## config.mk

```make
export PLATFORM = ihp-sg13g2
export DESIGN_NAME = shift_unit_flat
export DESIGN_NICKNAME = d
export VERILOG_FILES = /design/src/rtl/shift_pkg.sv /design/src/rtl/shift_unit_if.sv /design/src/rtl/shift_step.sv /design/src/rtl/shift_unit.sv /design/src/flat_wrapper.sv
export SDC_FILE = /design/constraint.sdc
export NUM_CORES = 1
export LEC_CHECK = 0
export BUFFER_PORTS_ARGS = -buffer_cell sg13g2_buf_4
export CELL_PAD_IN_SITES_DETAIL_PLACEMENT = 1
export CELL_PAD_IN_SITES_GLOBAL_PLACEMENT = 1
export CORE_MARGIN = 17
export CORE_UTILIZATION = 42
export CTS_CLUSTER_SIZE = 8
export DETAILED_ROUTE_END_ITERATION = 8
export PLACE_DENSITY = 0.87
export SYNTH_ARGS = -nofsm -noshare
export SYNTH_HDL_FRONTEND = slang
export SYNTH_SLANG_ARGS = --single-unit
```

## constraint.sdc

```tcl
create_clock -name clock -period 1.4 [get_ports clock]
set_input_delay 0.14 -clock clock [delete_from_list [all_inputs] [get_ports clock]]
set_output_delay 0.14 -clock clock [all_outputs]
set_load 0.02 [all_outputs]
```

## src/rtl/shift_pkg.sv

```systemverilog
// Command/state encodings and helpers shared by the shift/rotate engine.
package shift_pkg;

   typedef enum logic [2:0] {
      CMD_NOP  = 3'b000,
      CMD_LOAD = 3'b001,
      CMD_ROR  = 3'b010,
      CMD_ROL  = 3'b011,
      CMD_SRL  = 3'b100,
      CMD_SLL  = 3'b101,
      CMD_SRA  = 3'b110,
      CMD_RSVD = 3'b111
   } cmd_e;

   typedef enum logic {
      IDLE  = 1'b0,
      SHIFT = 1'b1
   } state_e;

   function automatic logic is_shift(cmd_e c);
      return c inside {CMD_ROR, CMD_ROL, CMD_SRL, CMD_SLL, CMD_SRA};
   endfunction

endpackage

```

## src/rtl/shift_unit_if.sv

```systemverilog
// Command/result bundle for shift_unit; the requester uses master, the engine uses slave.
interface shift_unit_if
   import shift_pkg::*;
#(
   parameter int N = 8
);
   localparam int A = $clog2(N);

   logic         start;
   cmd_e         cmd;
   logic [A-1:0] amt;
   logic [N-1:0] p;
   logic [N-1:0] q;
   logic         sout;
   logic         busy;
   logic         done;
   logic         err;

   modport master (output start, cmd, amt, p, input q, sout, busy, done, err);
   modport slave  (input start, cmd, amt, p, output q, sout, busy, done, err);
endinterface

```

## src/rtl/shift_step.sv

```systemverilog
// One-position shift/rotate step, purely combinational; non-shift commands pass d through.
module shift_step
   import shift_pkg::*;
#(
   parameter int N = 8
) (
   input  logic [N-1:0] d,
   input  cmd_e         cmd,
   input  logic         fill,
   output logic [N-1:0] d_next,
   output logic         bit_out
);
   always_comb begin
      d_next  = d;
      bit_out = 1'b0;
      case (cmd)
         CMD_ROR: begin d_next = {d[0], d[N-1:1]};   bit_out = d[0];   end
         CMD_ROL: begin d_next = {d[N-2:0], d[N-1]}; bit_out = d[N-1]; end
         CMD_SRL: begin d_next = {1'b0, d[N-1:1]};   bit_out = d[0];   end
         CMD_SLL: begin d_next = {d[N-2:0], 1'b0};   bit_out = d[N-1]; end
         CMD_SRA: begin d_next = {fill, d[N-1:1]};   bit_out = d[0];   end
         default: ;
      endcase
   end
endmodule

```

## src/rtl/shift_unit.sv

```systemverilog
// N-bit load/rotate/shift register with start/busy/done handshake; start is ignored while busy.
// SHIFT_UNIT_BARREL_EN selects the single-cycle barrel engine, otherwise one bit position per clock.
module shift_unit
   import shift_pkg::*;
#(
   parameter  int N = 8,
   localparam int A = $clog2(N)
) (
   input logic         clock,
   input logic         reset,
   shift_unit_if.slave bus
);
   if (N < 4 || (N & (N - 1)) != 0) begin : g_bad_n
      $error("shift_unit: N must be a power of two and at least 4");
   end

   logic [N-1:0] q_r;
   logic         sout_r, done_r, err_r;
   logic         busy, accept;

   assign accept   = bus.start && !busy;
   assign bus.q    = q_r;
   assign bus.sout = sout_r;
   assign bus.busy = busy;
   assign bus.done = done_r;
   assign bus.err  = err_r;

`ifdef SHIFT_UNIT_BARREL_EN
   // stage[k]/sbit[k] hold the register and exit bit after k steps; stage 0 is "no change".
   logic [N-1:0] stage [N];
   logic         sbit  [N];
   logic [A-1:0] sel;

   assign busy     = 1'b0;
   assign sel      = bus.amt;
   assign stage[0] = q_r;
   assign sbit[0]  = sout_r;

   for (genvar i = 0; i < N - 1; i++) begin : g_chain
      shift_step #(.N(N)) u_step (
         .d      (stage[i]),
         .cmd    (bus.cmd),
         .fill   (q_r[N-1]),
         .d_next (stage[i+1]),
         .bit_out(sbit[i+1])
      );
   end

   always_ff @(posedge clock) begin
      if (reset) begin
         q_r    <= '0;
         sout_r <= 1'b0;
         done_r <= 1'b0;
         err_r  <= 1'b0;
      end else begin
         done_r <= accept;
         err_r  <= accept && (bus.cmd == CMD_RSVD);
         if (accept) begin
            if (bus.cmd == CMD_LOAD) begin
               q_r <= bus.p;
            end else if (is_shift(bus.cmd)) begin
               q_r    <= stage[sel];
               sout_r <= sbit[sel];
            end
         end
      end
   end
`else
   state_e       state, state_nx;
   cmd_e         cmd_r, step_cmd;
   logic [A-1:0] cnt;
   logic [N-1:0] step_q;
   logic         step_bit, do_step, long_op;

   // SRA keeps the MSB fixed on every step, so the live MSB is the original sign.
   shift_step #(.N(N)) u_step (
      .d      (q_r),
      .cmd    (step_cmd),
      .fill   (q_r[N-1]),
      .d_next (step_q),
      .bit_out(step_bit)
   );

   assign busy    = (state == SHIFT);
   assign long_op = is_shift(bus.cmd) && (bus.amt > A'(1));

   always_comb begin
      state_nx = state;
      step_cmd = cmd_r;
      do_step  = 1'b0;
      case (state)
         IDLE: begin
            step_cmd = bus.cmd;
            if (accept) begin
               do_step = is_shift(bus.cmd) && (bus.amt != '0);
               if (long_op) state_nx = SHIFT;
            end
         end
         SHIFT: begin
            do_step = 1'b1;
            if (cnt == A'(1)) state_nx = IDLE;
         end
         default: state_nx = IDLE;
      endcase
   end

   always_ff @(posedge clock) begin
      if (reset) begin
         state  <= IDLE;
         cmd_r  <= CMD_NOP;
         cnt    <= '0;
         q_r    <= '0;
         sout_r <= 1'b0;
         done_r <= 1'b0;
         err_r  <= 1'b0;
      end else begin
         state  <= state_nx;
         done_r <= 1'b0;
         err_r  <= 1'b0;
         if (do_step) begin
            q_r    <= step_q;
            sout_r <= step_bit;
         end
         if (state == IDLE && accept) begin
            cmd_r  <= bus.cmd;
            cnt    <= bus.amt - A'(1);
            done_r <= !long_op;
            err_r  <= (bus.cmd == CMD_RSVD);
            if (bus.cmd == CMD_LOAD) q_r <= bus.p;
         end
         if (state == SHIFT) begin
            cnt    <= cnt - A'(1);
            done_r <= (cnt == A'(1));
         end
      end
   end
`endif
endmodule

```

## src/flat_wrapper.sv

```systemverilog
// flat-port wrapper written by rule: the top's interface ports become plain ports
module shift_unit_flat import shift_pkg::*;
#(
   parameter  int N = 8,
   localparam int A = $clog2(N)
)
  (clock, reset, bus_start, bus_cmd, bus_amt, bus_p, bus_q, bus_sout, bus_busy, bus_done, bus_err);
  shift_unit_if #(.N(N)) bus_i ();
  input logic clock;
  input logic reset;
  input wire logic [$bits(bus_i.start)-1:0] bus_start;
  input wire logic [$bits(bus_i.cmd)-1:0] bus_cmd;
  input wire logic [$bits(bus_i.amt)-1:0] bus_amt;
  input wire logic [$bits(bus_i.p)-1:0] bus_p;
  output wire logic [$bits(bus_i.q)-1:0] bus_q;
  output wire logic [$bits(bus_i.sout)-1:0] bus_sout;
  output wire logic [$bits(bus_i.busy)-1:0] bus_busy;
  output wire logic [$bits(bus_i.done)-1:0] bus_done;
  output wire logic [$bits(bus_i.err)-1:0] bus_err;
  assign bus_i.start = bus_start;
  assign bus_i.cmd = bus_cmd;
  assign bus_i.amt = bus_amt;
  assign bus_i.p = bus_p;
  assign bus_q = bus_i.q;
  assign bus_sout = bus_i.sout;
  assign bus_busy = bus_i.busy;
  assign bus_done = bus_i.done;
  assign bus_err = bus_i.err;
  shift_unit #(.N(N)) u_core (.clock(clock), .reset(reset), .bus(bus_i));
endmodule
```

==> flow_metrics.py, run 1 <==
metrics = {
    "routing": {
        "drt-pass1-iter-count": 4,
        "vias": 1138,
        "wirelength_um": 4687,
        "drt_first_iter_violations": 99,
        "wl_per_cell_um": 24.28,
        "via_per_inst": 5.896,
        "ant_nets": 0,
        "drc_errors": 0,
    },
    "synth": {
        "syn-cell-area_sq_um": 2137,
        "postSynthCellCount": 140,
        "yosysUniqueCellTypes": 32,
        "syn_avg_cell_area_sq_um": 15.27,
        "yosysSeqAreaShare_pct": 41.26,
        "ys.flop_type": "dfrbpq_1",
        "yosysWarningCount": 1,
        "yosys_register_bits": 18,
    },
    "die": {
        "coreArea_sq_um": 4834,
        "taps": 0,
        "io_pins": 29,
        "fp.dieArea_sq_um": 11100,
        "die_y_um": 105.3,
        "row_count": 18,
        "dieWidth_um": 105.3,
        "start_util_pct": 44.22,
    },
    "clocking": {
        "clk_latency_ns": 0.19,
        "cts_root_buffer": "buf_4",
        "numCtsBuffers": 5,
        "clock_sinks": 18,
        "clock_path_buffers": 2,
        "path_clk_slew_ns": 0.04,
        "cts_hold_buf": 0,
        "ctsResizeCount": 0,
        "htree_levels": 2,
        "cts_setup_buffers": 0,
        "tritoncts": "built",
    },
    "power_and_ir_drop": {
        "power.density_nw_per_um2": 436.4,
        "leakagePower_uw": 0.1243,
        "ir_worst_vdd_mv": 2.544,
    },
    "critical_path": {
        "reg2reg_setup_slack_ns": 0.20,
        "cp_slowest_stage_delay_ns": 0.21,
        "cp_max_fo": 7,
        "cp.required_ns": 1.43,
        "critPathKind": "register to register",
        "crit_chain": "buf_1 > nand3b_1 > and2_1 > and3_1 > o21ai_1 > a221oi_1",
        "cpMaxStageDelayCell": "dfrbpq_1",
        "critPathLaunchType": "register",
        "worstPathArrival_ns": 1.23,
        "endpoint_kind": "register",
    },
    "timing": {
        "skew_ns": 0.003461,
        "period_share_pct": 85.49,
        "worst_hold_slack_ns": 0.08910,
        "tightest_slew_ns": 0.1956,
        "hold_viol_final": 0,
        "fin_crit_ns": 1.197,
        "drv_fanout": 0,
        "setup_viol": 0,
        "finalSetupTns_ns": 0,
        "rsz0062_at_grt": "false",
        "slew_headroom_pct": 92.20,
        "max_freq_ghz": 0.8355,
        "report.final.slew_viol_count": 0,
    },
    "placed_design": {
        "globalplace.congestion": 0.5096,
        "port_buffers": 28,
        "dpl.hpwl_um": 3804,
        "placed_cell_area_sq_um": 2627,
        "place_inst": 186,
    },
    "run": {
        "drv_cap": 0,
    },
    "grt": {
        "grt_pass1_wl_um": 7848,
        "antenna_found_initial": 0,
        "grt_max_degree": 9,
        "grt_pass1_vias": 1232,
        "track_usage_pct": 6.524,
        "grt_remaining_overflow": 0,
    },
    "cells_and_area": {
        "design_area_sq_um": 2711,
        "insertedDiodeCount": 0,
        "n_fill_cell": 358,
        "post_route_cells_drive_above_1_share_pct": 21.76,
        "final_cell_mix": "33 x buf_4, 18 x dfrbpq_1, 18 x tiehi",
        "syn2layout_area_growth_pct": 26.82,
        "mostFrequentLayoutCell": "buf_4",
        "final_core_util_pct": 56.08,
        "multi_input_area_sq_um": 1096,
        "layoutNonFillerInstCount": 193,
        "final_net_count": 210,
        "seq_area_sq_um": 881.8,
    },
    "hold_path": {
        "hold_path_class": "primary input to register",
    },
    "status": {
        "outcome": "finished, final reports clean",
    },
}
where the power goes:
group	total [uW]	switching, uW	internal (uW)
Clock	258	123	135
Sequential	747	17.6	730
Combinational	178	96.3	81.3
Total	1180	237	946
synth_stat cells, types with 3 or more instances:
cell	instances	area, sq um
nand3b_1	3	38.10
and3_1	7	88.91
nand2_1	10	72.58
and2_1	11	99.79
nand3_1	6	54.43
dfrbpq_1	18	881.8
a21oi_2	3	43.55
nor2_1	5	36.29
o21ai_1	9	81.65
nor3_1	5	45.36
a221oi_1	8	116.1
inv_1	10	54.43
buf_1	3	21.77
a21oi_1	14	127.0
kinds of logic after synthesis:
kind of cell              after synthesis  share of synthesized area [%]
buffers and inverters                  17                          7.131
and+or+nand+nor                        60                          26.91
AOI/OAI and AO/OA                      38                          19.44
other                                   1                         0.3396
muxes                                   4                          3.565
DFF                                    18                          41.26
xor gates and xnor gates                2                          1.358
through the flow:
| step | setup slack (ns) | power, uW |
|---|---|---|
| final | 0.2032 | 1183 |
| after global routing | 0.07951 | 1241 |
| after CTS | 0.1909 | 1194 |
| after detailed placement | 0.2141 | 932.4 |
| after global placement | 0.2710 | 924.0 |
| after floorplan | 0.2660 | 863.6 |
final cells by class:
type	instances	share of cell area, %
clock buffer	5	2.677
sequential	18	32.53
inverter	10	2.008
multi-input combinational	104	40.43
tie	18	4.819
timing repair buffer	36	17.14
clock inverter	2	0.4016
sequential cells by signal, indices dropped and copies added (netlist names):
| name | cells |
|---|---|
| u_core.bus.q | 8 |
| u_core.bus.done | 1 |
| u_core.cmd_r | 3 |
| u_core.cnt | 3 |
| u_core.bus.err | 1 |
| u_core.bus.busy | 1 |
| u_core.bus.sout | 1 |
critical path, delay by kind of cell (launching register included):
kind / cells / cell delay (ns)
AO/OA/AOI/OAI: 2 / 0.23
buffers and inverters: 1 / 0.16
flip-flops: 1 / 0.21
AND/OR/NAND/NOR: 3 / 0.43
layer usage:
layer	part of all wire [%]	global-route usage [%]	wire length (um)	vias to the layer above
Metal1	-	-	-	601
Metal2	58	17.86	2697	509
Metal3	40	9.245	1855	28
Metal4	2.8	0.08818	133	0
Metal5	0	0	0	-
worst paths after layout:
check | start | endpoint | cells past startpoint
setup reg to reg | u_core.bus.busy | u_core.bus.q[5] | 6
hold reg to reg | u_core.bus.sout | u_core.bus.sout | 2
setup / recovery | u_core.bus.busy | u_core.bus.q[5] | 6
hold / removal | reset | u_core.cnt[1] | 2
Note: power is estimated with default switching activity, not from simulation.
==> inputs of run 2 (changes only) <==
--- a/config.mk
+++ b/config.mk
@@ -13,6 +13,7 @@
 export CTS_CLUSTER_SIZE = 8
 export DETAILED_ROUTE_END_ITERATION = 8
 export PLACE_DENSITY = 0.87
+export SETUP_SLACK_MARGIN = 0.3
 export SYNTH_ARGS = -nofsm -noshare
 export SYNTH_HDL_FRONTEND = slang
 export SYNTH_SLANG_ARGS = --single-unit
==> flow_metrics.py, run 2 (synthesis gave the netlist of run 1 again) <==
metrics = {
    "status": {
        "outcome": "finished, final reports clean",
    },
    "hold_path": {
        "hold_path_class": "primary input to register",
    },
    "die": {
        "start_util_pct": 44.22,
        "die_y_um": 105.3,
        "fp.dieArea_sq_um": 11100,
        "io_pins": 29,
        "dieWidth_um": 105.3,
        "row_count": 18,
        "taps": 0,
        "coreArea_sq_um": 4834,
    },
    "cells_and_area": {
        "final_core_util_pct": 59.20,
        "insertedDiodeCount": 0,
        "final_net_count": 216,
        "mostFrequentLayoutCell": "buf_4",
        "largest_register_ffs": 8,
        "multi_input_area_sq_um": 1145,
        "post_route_cells_drive_above_1_share_pct": 29.50,
        "syn2layout_area_growth_pct": 33.87,
        "seq_area_sq_um": 883.6,
        "final_cell_mix": "35 x buf_4, 18 x tiehi, 17 x dfrbpq_1",
        "layoutNonFillerInstCount": 200,
        "n_fill_cell": 339,
    },
    "placed_design": {
        "pre_cts_ws_ns": 0.2559,
        "dpl.hpwl_um": 3729,
        "place_inst": 186,
        "port_buffers": 28,
        "globalplace.congestion": 0.4763,
    },
    "grt": {
        "grt_pass1_wl_um": 7243,
        "track_usage_pct": 6.029,
        "grt_max_degree": 9,
        "antenna_found_initial": 0,
        "grt_pass1_vias": 1125,
        "grt_remaining_overflow": 0,
    },
    "routing": {
        "ant_nets": 0,
        "drc_errors": 0,
        "drt_first_iter_violations": 50,
        "vias": 1152,
        "wirelength_um": 4828,
        "drt-pass1-iter-count": 4,
        "wl_per_cell_um": 24.14,
        "via_per_inst": 5.760,
    },
    "power_and_ir_drop": {
        "power.internal_uw": 971.6,
        "combinationalPowerShare_pct": 16.5,
        "ir_worst_vdd_mv": 1.886,
        "swShare_pct": 20.66,
        "p_seq_share_pct": 61.2,
        "power.switching_uw": 253.0,
        "clock_power_share_pct": 22.3,
        "power.density_nw_per_um2": 428.0,
        "leakagePower_uw": 0.1190,
    },
    "timing": {
        "fin_ws_ns": 0.3077,
        "report.final.slew_viol_count": 0,
        "finalSetupTns_ns": 0,
        "tightest_slew_ns": 0.1839,
        "slew_headroom_pct": 92.66,
        "rsz0062_at_grt": "true",
        "worst_hold_slack_ns": 0.08114,
        "fin_crit_ns": 1.092,
        "period_share_pct": 78.02,
        "skew_ns": 0.005071,
        "drv_fanout": 0,
        "setup_viol": 0,
        "max_freq_ghz": 0.9155,
        "hold_viol_final": 0,
    },
    "critical_path": {
        "cp_max_fo": 8,
        "worstPathArrival_ns": 1.15,
        "cp.required_ns": 1.46,
        "critPathLaunchType": "register",
        "endpoint_kind": "register",
        "critPathKind": "register to register",
    },
    "clocking": {
        "clk_latency_ns": 0.19,
        "clock_sinks": 18,
        "cts_root_buffer": "buf_4",
        "path_clk_slew_ns": 0.04,
        "numCtsBuffers": 5,
        "clock_path_buffers": 2,
        "tritoncts": "built",
        "htree_levels": 2,
    },
    "run": {
        "drv_cap": 0,
    },
}
[run 2: changes by cell type in the layout (fill, tap and decap cells not counted), moves of 2 or more]
cell	before	now
buf_1	8	10
and2_2	0	2
buf_4	33	35
and2_1	11	9
buf_8	0	2
a21oi_2	3	9
a21oi_1	14	8
[run 2: routing by layer]
metal	wire [um]	global-route usage (%)
Metal5	0	0
Metal2	2931	16.62
Metal4	103	0
Metal3	1792	8.513
[run 2: path summary, 6_finish.rpt]
check	start	endpoint	slack [ns]	cells past startpoint
hold reg to reg	u_core.bus.sout	u_core.bus.sout	0.30	2
setup / recovery	u_core.bus.busy	u_core.bus.q[4]	0.31	6
setup reg to reg	u_core.bus.busy	u_core.bus.q[4]	0.31	6
hold / removal	reset	u_core.bus.done	0.08	2
[run 2: worst max-delay path: stages, from the launching register on]
cell and delay, ns:
dfrbpq_2 0.21, buf_8 0.08, nor2b_2 0.08, nand4_1 0.20, and2_2 0.23, a21oi_2 0.08, a221oi_1 0.07
[run 2: what timing repair did]
action / CTS / global route
resized for setup: 5 / 16
setup buffers: 0 / 6
hold buffers: 0 / 0
pin swaps: 0 / 11
setup endpoints to repair: 8 / 8
[run 2: cell type report]
| cell class | count | area share (%) |
|---|---|---|
| repair buffers | 42 | 19.47 |
| clock inverters | 2 | 0.3805 |
| flip-flops and latches | 18 | 30.88 |
| inverters | 10 | 1.902 |
| multi-input cells | 104 | 40.01 |
| tie cells | 18 | 4.566 |
| clock buffers | 6 | 2.790 |
[run 2: power by group through the flow]
stage	sequential, uW	clock [uW]	combinational, uW
after floorplan	758	0	106
after global placement	754	0	169
after detailed placement	756	0	175
after CTS	748	281	178
after global routing	753	305	219
final	750	273	202
[run 2: stage by stage]
step,instance area [sq um],total power [uW]
floorplan,2263,864.4
global placement,2631,923.4
detailed placement,2631,931.6
CTS,2734,1207
global route,2861,1277
finish,2861,1225
==> inputs of run 3 (changes only) <==
==> constraint.sdc (replaced) <==
create_clock -name clock -period 1.1 [get_ports clock]
set_input_delay 0.11 -clock clock [delete_from_list [all_inputs] [get_ports clock]]
set_output_delay 0.11 -clock clock [all_outputs]
set_load 0.02 [all_outputs]
==> flow_metrics.py, run 3 (synthesis gave the netlist of run 1 again) <==
metrics = {
    "cells_and_area": {
        "insertedDiodeCount": 0,
        "design_area_sq_um": 3074,
        "seq_area_sq_um": 887.2,
        "final_net_count": 237,
        "n_fill_cell": 345,
        "mostFrequentLayoutCell": "buf_4",
        "syn2layout_area_growth_pct": 43.80,
        "largest_register_ffs": 8,
        "post_route_cells_drive_above_1_share_pct": 32.58,
        "final_cell_mix": "34 x buf_4, 25 x buf_1, 18 x tiehi",
        "multi_input_area_sq_um": 1165,
    },
    "routing": {
        "drc_errors": 0,
        "wl_metal4_um": 275,
        "via_per_inst": 6.140,
        "vias": 1357,
        "dr_wl_metal3_um": 2496,
        "ant_nets": 0,
        "drt_first_iter_violations": 143,
        "wirelength_um": 6163,
        "drt-pass1-iter-count": 4,
        "wl_per_cell_um": 27.89,
        "wl_metal2_um": 3390,
    },
    "clocking": {
        "clk_latency_ns": 0.20,
        "clock_path_buffers": 2,
        "clock_sinks": 18,
        "numCtsBuffers": 5,
        "path_clk_slew_ns": 0.05,
        "cts_root_buffer": "buf_4",
        "cts_hold_buf": 0,
        "htree_levels": 2,
        "tritoncts": "built",
    },
    "die": {
        "fp.dieArea_sq_um": 11100,
        "taps": 0,
        "coreArea_sq_um": 4834,
        "io_pins": 29,
        "start_util_pct": 44.22,
        "die_y_um": 105.3,
        "dieWidth_um": 105.3,
        "row_count": 18,
    },
    "power_and_ir_drop": {
        "power.switching_uw": 351.6,
        "power.density_nw_per_um2": 525.4,
        "clock_power_share_pct": 21.7,
        "combinationalPowerShare_pct": 19.0,
        "ir_worst_vdd_mv": 4.843,
        "power.internal_uw": 1263,
        "p_seq_share_pct": 59.3,
        "swShare_pct": 21.77,
        "leakagePower_uw": 0.1025,
    },
    "status": {
        "violations": "negative setup slack",
        "outcome": "complete, but fails checks",
    },
    "critical_path": {
        "cpMaxStageDelayCell": "dfrbpq_2",
        "cpMostUsedCell": "buf_1",
        "cp_max_fo": 7,
        "worstPathArrival_ns": 1.23,
        "crit_chain": "buf_1 > buf_1 > nand3b_1 > and2_2 > and3_1 > o21ai_1 > a221oi_1",
        "critPathLaunchType": "register",
        "cp.required_ns": 1.14,
        "critPathKind": "register to register",
        "endpoint_kind": "register",
        "cp_slowest_stage_delay_ns": 0.22,
    },
    "timing": {
        "rsz0062_at_grt": "true",
        "drv_fanout": 0,
        "max_freq_ghz": 0.8456,
        "report.final.slew_viol_count": 0,
        "hold_viol_final": 0,
        "finalSetupTns_ns": -0.5187,
        "setup_viol": 9,
        "fin_crit_ns": 1.183,
        "skew_ns": 0.01018,
        "tightest_slew_ns": 0.1751,
        "fin_ws_ns": -0.08263,
        "slew_headroom_pct": 93.02,
        "period_share_pct": 107.5,
    },
    "placed_design": {
        "placed_cell_area_sq_um": 2678,
        "globalplace.congestion": 0.4591,
        "dpl.hpwl_um": 3979,
        "port_buffers": 28,
    },
    "grt": {
        "grt_remaining_overflow": 0,
        "grt_pass1_wl_um": 9036,
        "grt_max_degree": 9,
        "track_usage_pct": 7.544,
        "grt_pass1_vias": 1376,
        "antenna_found_initial": 0,
    },
    "hold_path": {
        "hold_path_class": "primary input to register",
    },
    "run": {
        "drv_cap": 0,
    },
}
## run 3: critical path, delay by kind of cell (launching register included)
family	cells	cell delay, ns
and+or+nand+nor	3	0.38
AOI/OAI and AO/OA	2	0.24
DFF	1	0.22
buffers and inverters	2	0.20
## run 3: final timing paths
path	to	depth (start not counted)	start	slack, ns
max	u_core.bus.q[6]	7	u_core.bus.busy	-0.08
min	u_core.cnt[1]	2	reset	0.06
max reg2reg	u_core.bus.q[6]	7	u_core.bus.busy	-0.08
min reg2reg	u_core.bus.sout	2	u_core.bus.sout	0.31
## run 3: metrics by stage
stage / worst slack (ns) / power, uW / cells / hold slack [ns] / util [%]
2_1_floorplan: 0.06516 / 1106 / 157 / 0.2158 / -
3_3_place_gp: 0.03860 / 1182 / 189 / 0.2626 / 55.41
3_5_place_dp: -0.04929 / 1194 / 189 / 0.2642 / 55.41
4_1_cts: 0.02859 / 1569 / 210 / 0.05730 / 60.70
5_1_grt: -0.1413 / 1674 / 221 / 0.04957 / 63.59
6_report: -0.08263 / 1615 / 221 / 0.06478 / 63.59
## run 3: repair_timing
item,in CTS,in global routing
pin swaps,9,11
gates resized for setup,15,11
endpoints found under the setup margin,16,19
setup buffers,13,11
## run 3: cell type report
| class | instances | area share (%) |
|---|---|---|
| Clock buffer | 6 | 2.597 |
| Clock inverter | 2 | 0.3542 |
| Inverter | 10 | 1.830 |
| Multi-Input combinational cell | 104 | 37.90 |
| Sequential cell | 18 | 28.87 |
| Tie cell | 18 | 4.250 |
| Timing Repair Buffer | 63 | 24.20 |
## run 3: layer usage
layer | share of wire [%] | vias to the layer above | track usage, %
Metal5 | 0 | - | 0
Metal4 | 4.5 | 0 | 0.4850
Metal3 | 40 | 47 | 11.04
Metal2 | 55 | 655 | 19.80
Metal1 | - | 655 | -
## run 3: power by group through the flow
stage / combinational [uW] / sequential [uW] / clock [uW]
6_report: 307 / 958 / 350
5_1_grt: 329 / 961 / 385
4_1_cts: 260 / 957 / 351
3_5_place_dp: 228 / 966 / 0
3_3_place_gp: 219 / 963 / 0
2_1_floorplan: 140 / 966 / 0
